$ cat config.mk
export PLATFORM = asap7
export DESIGN_NAME = ctrl_unit_param_flat
export DESIGN_NICKNAME = d
export VERILOG_FILES = /design/src/rtl/ctrl_unit_pkg.sv /design/src/rtl/ctrl_unit_param_if.sv /design/src/rtl/ctrl_unit_param_pc_reg.sv /design/src/rtl/ctrl_unit_param.sv /design/src/flat_wrapper.sv
export SDC_FILE = /design/constraint.sdc
export NUM_CORES = 1
export LEC_CHECK = 0
export BUFFER_PORTS_ARGS = -buffer_cell BUFx3_ASAP7_75t_R
export CORE_MARGIN = 1.2
export CORE_UTILIZATION = 54
export CORNER = TC
export CTS_BUF_LIST = BUFx4_ASAP7_75t_R BUFx8_ASAP7_75t_R
export DETAILED_ROUTE_END_ITERATION = 6
export GPL_TIMING_DRIVEN = 0
export PLACE_DENSITY_LB_ADDON = 0.1
export SYNTH_ARGS = -nofsm -noshare
export SYNTH_HDL_FRONTEND = slang
export SYNTH_SLANG_ARGS = --single-unit
$ cat constraint.sdc
# times in ps, capacitances in fF
create_clock -name Clk -period 425 [get_ports Clk]
set_input_delay 127.5 -clock Clk [delete_from_list [all_inputs] [get_ports Clk]]
set_output_delay 127.5 -clock Clk [all_outputs]
set_load 1 [all_outputs]
$ cat src/rtl/ctrl_unit_pkg.sv
// Shared encodings for the 16-bit processor control unit: opcodes, FSM states,
// instruction field positions and the RF-source / ALU select codes.
package ctrl_unit_pkg;

    typedef enum logic [3:0] {
        OP_NOOP  = 4'd0,
        OP_STORE = 4'd1,
        OP_LOAD  = 4'd2,
        OP_ADD   = 4'd3,
        OP_SUB   = 4'd4,
        OP_HALT  = 4'd5,
        OP_LDI   = 4'd6,
        OP_JMP   = 4'd7,
        OP_JZ    = 4'd8
    } opcode_e;

    typedef enum logic [3:0] {
        ST_INIT   = 4'd0,
        ST_FETCH  = 4'd1,
        ST_DECODE = 4'd2,
        ST_NOOP   = 4'd3,
        ST_LOAD_A = 4'd4,
        ST_LOAD_B = 4'd5,
        ST_STORE  = 4'd6,
        ST_ADD    = 4'd7,
        ST_HALT   = 4'd8,
        ST_SUB    = 4'd9,
        ST_LDI    = 4'd10,
        ST_JMP    = 4'd11,
        ST_JZ     = 4'd12
    } state_e;

    localparam int unsigned OPC_HI = 15;
    localparam int unsigned OPC_LO = 12;
    localparam int unsigned FA_HI  = 11;
    localparam int unsigned FA_LO  = 8;
    localparam int unsigned FB_HI  = 7;
    localparam int unsigned FB_LO  = 4;
    localparam int unsigned FC_HI  = 3;
    localparam int unsigned FC_LO  = 0;
    localparam int unsigned IMM_HI = 11;
    localparam int unsigned IMM_LO = 4;
    localparam int unsigned DA_HI  = 7;
    localparam int unsigned DA_LO  = 0;

    localparam logic [1:0] RFS_ALU  = 2'b00;
    localparam logic [1:0] RFS_DMEM = 2'b01;
    localparam logic [1:0] RFS_IMM  = 2'b10;

    localparam logic [2:0] ALU_PASS = 3'b000;
    localparam logic [2:0] ALU_ADD  = 3'b001;
    localparam logic [2:0] ALU_SUB  = 3'b010;

endpackage

$ cat src/rtl/ctrl_unit_param_if.sv
// Bundle of instruction-memory, datapath-control and debug signals between
// the control unit (master) and the ROM/datapath side (slave).
interface ctrl_unit_param_if #(
    parameter int unsigned PC_W    = 7,
    parameter int unsigned DADDR_W = 8
);
    logic [15:0]        IMem_Q;
    logic               Ra_Zero;
    logic               Run;
    logic [PC_W-1:0]    IMem_Addr;
    logic [PC_W-1:0]    PC_Out;
    logic [15:0]        IR_Out;
    logic [DADDR_W-1:0] D_Addr;
    logic               D_Wr;
    logic [1:0]         RF_s;
    logic [15:0]        RF_Imm;
    logic [3:0]         RF_W_Addr;
    logic               RF_W_en;
    logic [3:0]         RF_Ra_Addr;
    logic [3:0]         RF_Rb_Addr;
    logic [2:0]         ALU_s0;
    logic [3:0]         outState;
    logic [3:0]         nextState;

    modport master (
        input  IMem_Q, Ra_Zero, Run,
        output IMem_Addr, PC_Out, IR_Out, D_Addr, D_Wr, RF_s, RF_Imm,
               RF_W_Addr, RF_W_en, RF_Ra_Addr, RF_Rb_Addr, ALU_s0,
               outState, nextState
    );

    modport slave (
        output IMem_Q, Ra_Zero, Run,
        input  IMem_Addr, PC_Out, IR_Out, D_Addr, D_Wr, RF_s, RF_Imm,
               RF_W_Addr, RF_W_en, RF_Ra_Addr, RF_Rb_Addr, ALU_s0,
               outState, nextState
    );
endinterface

$ cat src/rtl/ctrl_unit_param_pc_reg.sv
// Program counter: synchronous active-low clear, load (jump) and wrapping
// increment; a load takes priority over the increment.
module pc_reg #(
    parameter int unsigned PC_W = 7
) (
    input  logic            clk,
    input  logic            rst_n,
    input  logic            inc,
    input  logic            ld,
    input  logic [PC_W-1:0] ld_val,
    output logic [PC_W-1:0] pc
);
    logic [PC_W-1:0] pc_q;
    logic [PC_W-1:0] pc_d;

    always_comb begin
        pc_d = pc_q;
        if (ld) begin
            pc_d = ld_val;
        end else if (inc) begin
            pc_d = pc_q + 1'b1;
        end
    end

    always_ff @(posedge clk) begin
        if (!rst_n) begin
            pc_q <= '0;
        end else begin
            pc_q <= pc_d;
        end
    end

    assign pc = pc_q;
endmodule

$ cat src/rtl/ctrl_unit_param.sv
// Control unit: PC, IR and the fetch/decode/execute FSM; all control lines are
// Moore decodes of the registered state and IR.
module ctrl_unit_param
    import ctrl_unit_pkg::*;
#(
    parameter int unsigned PC_W     = 7,
    parameter int unsigned DADDR_W  = 8,
    parameter int unsigned IMEM_LAT = 1
) (
    input  logic              Clk,
    input  logic              Reset,
    ctrl_unit_param_if.master bus
);
    localparam int unsigned CNT_W = (IMEM_LAT > 1) ? $clog2(IMEM_LAT) : 1;
    localparam logic [CNT_W-1:0] CNT_LAST = CNT_W'(IMEM_LAT - 1);

    state_e          state_q, state_d;
    logic [15:0]     ir_q, ir_d;
    logic [CNT_W-1:0] cnt_q, cnt_d;

    logic            pc_inc;
    logic            pc_ld;
    logic [PC_W-1:0] pc_val;

    pc_reg #(.PC_W(PC_W)) u_pc (
        .clk    (Clk),
        .rst_n  (Reset),
        .inc    (pc_inc),
        .ld     (pc_ld),
        .ld_val (ir_q[PC_W-1:0]),
        .pc     (pc_val)
    );

    // Next-state, IR capture and PC control.
    always_comb begin
        state_d = state_q;
        ir_d    = ir_q;
        cnt_d   = cnt_q;
        pc_inc  = 1'b0;
        pc_ld   = 1'b0;
        case (state_q)
            ST_INIT: begin
                cnt_d   = '0;
                state_d = ST_FETCH;
            end
            ST_FETCH: begin
                if (cnt_q == CNT_LAST) begin
                    ir_d    = bus.IMem_Q;
                    pc_inc  = 1'b1;
                    cnt_d   = '0;
                    state_d = ST_DECODE;
                end else begin
                    cnt_d = cnt_q + 1'b1;
                end
            end
            ST_DECODE: begin
                case (ir_q[OPC_HI:OPC_LO])
                    OP_NOOP:  state_d = ST_NOOP;
                    OP_STORE: state_d = ST_STORE;
                    OP_LOAD:  state_d = ST_LOAD_A;
                    OP_ADD:   state_d = ST_ADD;
                    OP_SUB:   state_d = ST_SUB;
                    OP_HALT:  state_d = ST_HALT;
                    OP_LDI:   state_d = ST_LDI;
                    OP_JMP:   state_d = ST_JMP;
                    OP_JZ:    state_d = ST_JZ;
                    default:  state_d = ST_NOOP;
                endcase
            end
            ST_LOAD_A: state_d = ST_LOAD_B;
            ST_HALT: begin
                if (bus.Run) begin
                    state_d = ST_FETCH;
                end
            end
            ST_JMP: begin
                pc_ld   = 1'b1;
                state_d = ST_FETCH;
            end
            ST_JZ: begin
                pc_ld   = bus.Ra_Zero;
                state_d = ST_FETCH;
            end
            ST_NOOP, ST_LOAD_B, ST_STORE, ST_ADD, ST_SUB, ST_LDI: begin
                state_d = ST_FETCH;
            end
            default: state_d = ST_INIT;
        endcase
    end

    always_ff @(posedge Clk) begin
        if (!Reset) begin
            state_q <= ST_INIT;
            ir_q    <= '0;
            cnt_q   <= '0;
        end else begin
            state_q <= state_d;
            ir_q    <= ir_d;
            cnt_q   <= cnt_d;
        end
    end

    logic [DADDR_W-1:0] d_addr;
    logic               d_wr;
    logic [1:0]         rf_s;
    logic [3:0]         rf_w_addr;
    logic               rf_w_en;
    logic [3:0]         rf_ra_addr;
    logic [3:0]         rf_rb_addr;
    logic [2:0]         alu_s0;

    // Datapath control decode; everything idles at zero outside its state.
    always_comb begin
        d_addr     = '0;
        d_wr       = 1'b0;
        rf_s       = RFS_ALU;
        rf_w_addr  = '0;
        rf_w_en    = 1'b0;
        rf_ra_addr = '0;
        rf_rb_addr = '0;
        alu_s0     = ALU_PASS;
        case (state_q)
            ST_ADD, ST_SUB: begin
                rf_ra_addr = ir_q[FA_HI:FA_LO];
                rf_rb_addr = ir_q[FB_HI:FB_LO];
                rf_w_addr  = ir_q[FC_HI:FC_LO];
                rf_w_en    = 1'b1;
                alu_s0     = (state_q == ST_ADD) ? ALU_ADD : ALU_SUB;
            end
            ST_LOAD_A: begin
                d_addr = DADDR_W'(ir_q[IMM_HI:IMM_LO]);
                rf_s   = RFS_DMEM;
            end
            ST_LOAD_B: begin
                d_addr    = DADDR_W'(ir_q[IMM_HI:IMM_LO]);
                rf_s      = RFS_DMEM;
                rf_w_addr = ir_q[FC_HI:FC_LO];
                rf_w_en   = 1'b1;
            end
            ST_STORE: begin
                rf_ra_addr = ir_q[FA_HI:FA_LO];
                d_addr     = DADDR_W'(ir_q[DA_HI:DA_LO]);
                d_wr       = 1'b1;
            end
            ST_LDI: begin
                rf_s      = RFS_IMM;
                rf_w_addr = ir_q[FC_HI:FC_LO];
                rf_w_en   = 1'b1;
            end
            ST_JZ: begin
                rf_ra_addr = ir_q[FA_HI:FA_LO];
            end
            default: begin
            end
        endcase
    end

    assign bus.IMem_Addr  = pc_val;
    assign bus.PC_Out     = pc_val;
    assign bus.IR_Out     = ir_q;
    assign bus.D_Addr     = d_addr;
    assign bus.D_Wr       = d_wr;
    assign bus.RF_s       = rf_s;
    assign bus.RF_Imm     = {8'h00, ir_q[IMM_HI:IMM_LO]};
    assign bus.RF_W_Addr  = rf_w_addr;
    assign bus.RF_W_en    = rf_w_en;
    assign bus.RF_Ra_Addr = rf_ra_addr;
    assign bus.RF_Rb_Addr = rf_rb_addr;
    assign bus.ALU_s0     = alu_s0;
    assign bus.outState   = state_q;
    assign bus.nextState  = state_d;
endmodule

$ cat src/flat_wrapper.sv
// flat-port wrapper written by rule: the top's interface ports become plain ports
module ctrl_unit_param_flat import ctrl_unit_pkg::*;
#(
    parameter int unsigned PC_W     = 7,
    parameter int unsigned DADDR_W  = 8,
    parameter int unsigned IMEM_LAT = 1
)
  (Clk, Reset, bus_IMem_Q, bus_Ra_Zero, bus_Run, bus_IMem_Addr, bus_PC_Out, bus_IR_Out, bus_D_Addr, bus_D_Wr, bus_RF_s, bus_RF_Imm, bus_RF_W_Addr, bus_RF_W_en, bus_RF_Ra_Addr, bus_RF_Rb_Addr, bus_ALU_s0, bus_outState, bus_nextState);
  ctrl_unit_param_if #(.PC_W(PC_W), .DADDR_W(DADDR_W)) bus_i ();
  input  logic Clk;
  input  logic Reset;
  input wire logic [$bits(bus_i.IMem_Q)-1:0] bus_IMem_Q;
  input wire logic [$bits(bus_i.Ra_Zero)-1:0] bus_Ra_Zero;
  input wire logic [$bits(bus_i.Run)-1:0] bus_Run;
  output wire logic [$bits(bus_i.IMem_Addr)-1:0] bus_IMem_Addr;
  output wire logic [$bits(bus_i.PC_Out)-1:0] bus_PC_Out;
  output wire logic [$bits(bus_i.IR_Out)-1:0] bus_IR_Out;
  output wire logic [$bits(bus_i.D_Addr)-1:0] bus_D_Addr;
  output wire logic [$bits(bus_i.D_Wr)-1:0] bus_D_Wr;
  output wire logic [$bits(bus_i.RF_s)-1:0] bus_RF_s;
  output wire logic [$bits(bus_i.RF_Imm)-1:0] bus_RF_Imm;
  output wire logic [$bits(bus_i.RF_W_Addr)-1:0] bus_RF_W_Addr;
  output wire logic [$bits(bus_i.RF_W_en)-1:0] bus_RF_W_en;
  output wire logic [$bits(bus_i.RF_Ra_Addr)-1:0] bus_RF_Ra_Addr;
  output wire logic [$bits(bus_i.RF_Rb_Addr)-1:0] bus_RF_Rb_Addr;
  output wire logic [$bits(bus_i.ALU_s0)-1:0] bus_ALU_s0;
  output wire logic [$bits(bus_i.outState)-1:0] bus_outState;
  output wire logic [$bits(bus_i.nextState)-1:0] bus_nextState;
  assign bus_i.IMem_Q = bus_IMem_Q;
  assign bus_i.Ra_Zero = bus_Ra_Zero;
  assign bus_i.Run = bus_Run;
  assign bus_IMem_Addr = bus_i.IMem_Addr;
  assign bus_PC_Out = bus_i.PC_Out;
  assign bus_IR_Out = bus_i.IR_Out;
  assign bus_D_Addr = bus_i.D_Addr;
  assign bus_D_Wr = bus_i.D_Wr;
  assign bus_RF_s = bus_i.RF_s;
  assign bus_RF_Imm = bus_i.RF_Imm;
  assign bus_RF_W_Addr = bus_i.RF_W_Addr;
  assign bus_RF_W_en = bus_i.RF_W_en;
  assign bus_RF_Ra_Addr = bus_i.RF_Ra_Addr;
  assign bus_RF_Rb_Addr = bus_i.RF_Rb_Addr;
  assign bus_ALU_s0 = bus_i.ALU_s0;
  assign bus_outState = bus_i.outState;
  assign bus_nextState = bus_i.nextState;
  ctrl_unit_param #(.PC_W(PC_W), .DADDR_W(DADDR_W), .IMEM_LAT(IMEM_LAT)) u_core (.Clk(Clk), .Reset(Reset), .bus(bus_i));
endmodule
==> out/metrics.csv <==
metric;value;unit
DRC errors left;0;
status;finished, final reports clean;
WL M2;282;um
All-Layer GR Usage;9.490;%
DRT iter0 DRCs;53;
most used cell, CP;BUFx3;
dominant cell type by area after synthesis;DFFHQNx1;
final hold vios;0;
Psw;0.1282;mW
Final ANT Viol Nets;0;
Power Dens Cells;9317;nW/um^2
asr flop ratio synth;0;%
Area growth, synth to finish;36.00;%
post-synthesis register bit count;31;
Post-Synthesis Cells;261;
CTS clk-pin slew, worst paths;20;ps
Least-Margin Pin Slew;63.03;ps
CTS tree;built;
Die Wd;9.788;um
Unique masters post-synth;30;
Worst-Skew Late Latency;55;ps
final non-filler cell total;420;
max-slew violations;0;
CP Capture Type;primary output;
unrepaired setup endpoints after global routing;no;
crit-path max cell delay;71;ps
Crit path required time;298;ps
Placeable Area;51.55;um^2
Flop pwr share;35.7;%
H-tree Lvls;2;
worst-path cell chain;BUFx3 -> XNOR2x2 -> OR3x1 -> OA21x2 -> NOR2x1 -> BUFx3;
Vias/cell;6.364;
final layout net count;387;
number of cell rows;26;
GRT overflow;0;
PnR Total Power;0.3736;mW
die area;95.80;um^2
total CTS buffers;5;
WL final;745;um
Comb power frac;48.5;%
fmax;2.402;GHz
die height;9.788;um
Hold WS;67.01;ps
internal power;0.2453;mW
Worst path slowest cell;DFFHQNx1;
Initial DRT Pass Iterations;4;
Slew headroom;80.30;%
Ys Warns;1;
final worst path period share;97.94;%
synth cell count leaders;BUFx2 (35), INVx1 (35), DFFHQNx1 (31);
P_leak;44.09;nW
VDD IR max;2.211;mV
Setup CP Type;reg -> out;
Root Buffer Master;BUFx4;
Initial Util;57.18;%
WL/cell;1.774;um
setup tns final;0;ps
switching share of power;34.31;%
ANT cells;0;
DP HPWL;607.5;um
max_cap viols;0;
startpoint types;flip-flop;
via count;2673;
placed cells;411;
M3 routed WL;336;um
IO Port Bufs;90;
clock buffer depth;2;
Worst Path Arrival;289;ps
Sink Count;31;
placer congestion estimate;0.5610;
ys flop type;DFFHQNx1;
share of layout cells above drive strength 1;56.25;%
post-synthesis cell area;29.48;um^2
clock share of power;15.8;%
Max FO, Critical Path;10;
io pins;101;
min cycle time layout;416.2;ps
vias in the first global route;2499;
HP Class;reg -> reg;
mean post-synth cell area;0.1130;um^2
largest cells by area after synthesis;DFFHQNx1 (31%), BUFx2 (8.7%), OA211x2 (7.1%), INVx1 (5.2%), AND2x2 (5.0%);
largest net degree at the start of global routing;11;
Final setup viols;0;
Layout Skew;3.811;ps
DR WL M4;88;um
Seq/Total Area, Yosys;30.66;%
first-pass GRT wire length;1191;um
post-synth top area share;30.66;%
worst max-delay path, delay by kind of cell (launching register included):
family | cells | cell delay, ps
xor+xnor | 1 | 39
buf+inv | 2 | 56
simple gates | 2 | 41
flops | 1 | 71
compound gates | 1 | 25
power groups by stage:
| stage | Clock, mW | Combinational [mW] | Sequential [mW] |
|---|---|---|---|
| 2_1_floorplan | 0 | 0.126 | 0.136 |
| 3_3_place_gp | 0 | 0.177 | 0.137 |
| 3_5_place_dp | 0 | 0.180 | 0.138 |
| 4_1_cts | 0.0589 | 0.180 | 0.134 |
| 5_1_grt | 0.0620 | 0.191 | 0.134 |
| 6_report | 0.0590 | 0.181 | 0.134 |
routing by layer:
layer  track usage [%]  part of all wire (%)
M2               21.99                    38
M3               17.73                    45
M4               3.331                    12
M5               3.153                   5.0
M6                   0                     0
M7                   0                     0
through the flow:
| stage | setup WS (ps) | util, % | area (um^2) |
|---|---|---|---|
| 3_3_place_gp | 62.91 | 76.07 | 39.22 |
| 2_1_floorplan | 87.96 | - | 29.83 |
| 6_report | 8.751 | 77.77 | 40.10 |
| 4_1_cts | 1.360 | 77.55 | 39.98 |
| 5_1_grt | 0.8417 | 77.77 | 40.10 |
| 3_5_place_dp | 62.05 | 76.07 | 39.22 |
cell type report:
type | count | area [um^2]
Clock inverter | 2 | 0.1458
Multi-Input combinational cell | 149 | 15.41
Buffer | 41 | 3.251
Timing Repair Buffer | 91 | 7.961
Tap cell | 52 | 1.516
Tie cell | 9 | 0.3937
Inverter | 39 | 1.764
Sequential cell | 31 | 9.040
Fill cell | 305 | 11.46
Clock buffer | 6 | 0.6124
cell usage in the layout, fill, tap and decap left out, types with 6 or more instances in the layout:
cell type	synthesis	final
AO21x1	10	10
BUFx2	35	33
DFFHQNx1	31	31
AO32x1	11	11
OR2x2	15	15
AOI21x1	6	6
INVx1	35	35
NAND2x1	6	6
OR3x1	11	11
BUFx4	0	6
OR4x1	6	6
AND3x1	8	8
BUFx3	3	96
OA211x2	18	18
NOR2x1	17	17
AND2x2	17	17
TIELOx1	1	9
kinds of logic after synthesis:
kind of cell    count (synthesis)  synth area share, %
other cells                     1               0.1484
xor+xnor                        3                1.632
flops                          31                30.66
compound gates                 62                25.07
simple gates                   84                25.57
buf+inv                        80                16.91
what timing repair did:
item | 4_1_cts | 5_1_grt
setup buffers | 0 | 1
gates resized for setup | 0 | 2
endpoints found under the hold margin | 0 | 0
endpoints found under the setup margin | 0 | 15
hold buffers | 0 | 0
path summary, 6_finish.rpt:
kind	end	start	depth (start not counted)	slack (ps)
max	bus_RF_Ra_Addr[0]	u_core.bus.outState[2]$_SDFF_PN0_	6	9
min	u_core.u_pc.pc[1]$_SDFFE_PN0P_	u_core.bus.IR_Out[1]$_SDFFE_PN0P_	1	67
max reg2reg	u_core.bus.IR_Out[3]$_SDFFE_PN0P_	u_core.bus.outState[2]$_SDFF_PN0_	5	151
min reg2reg	u_core.u_pc.pc[1]$_SDFFE_PN0P_	u_core.bus.IR_Out[1]$_SDFFE_PN0P_	1	67
Note: power is estimated with default switching activity, not from simulation.
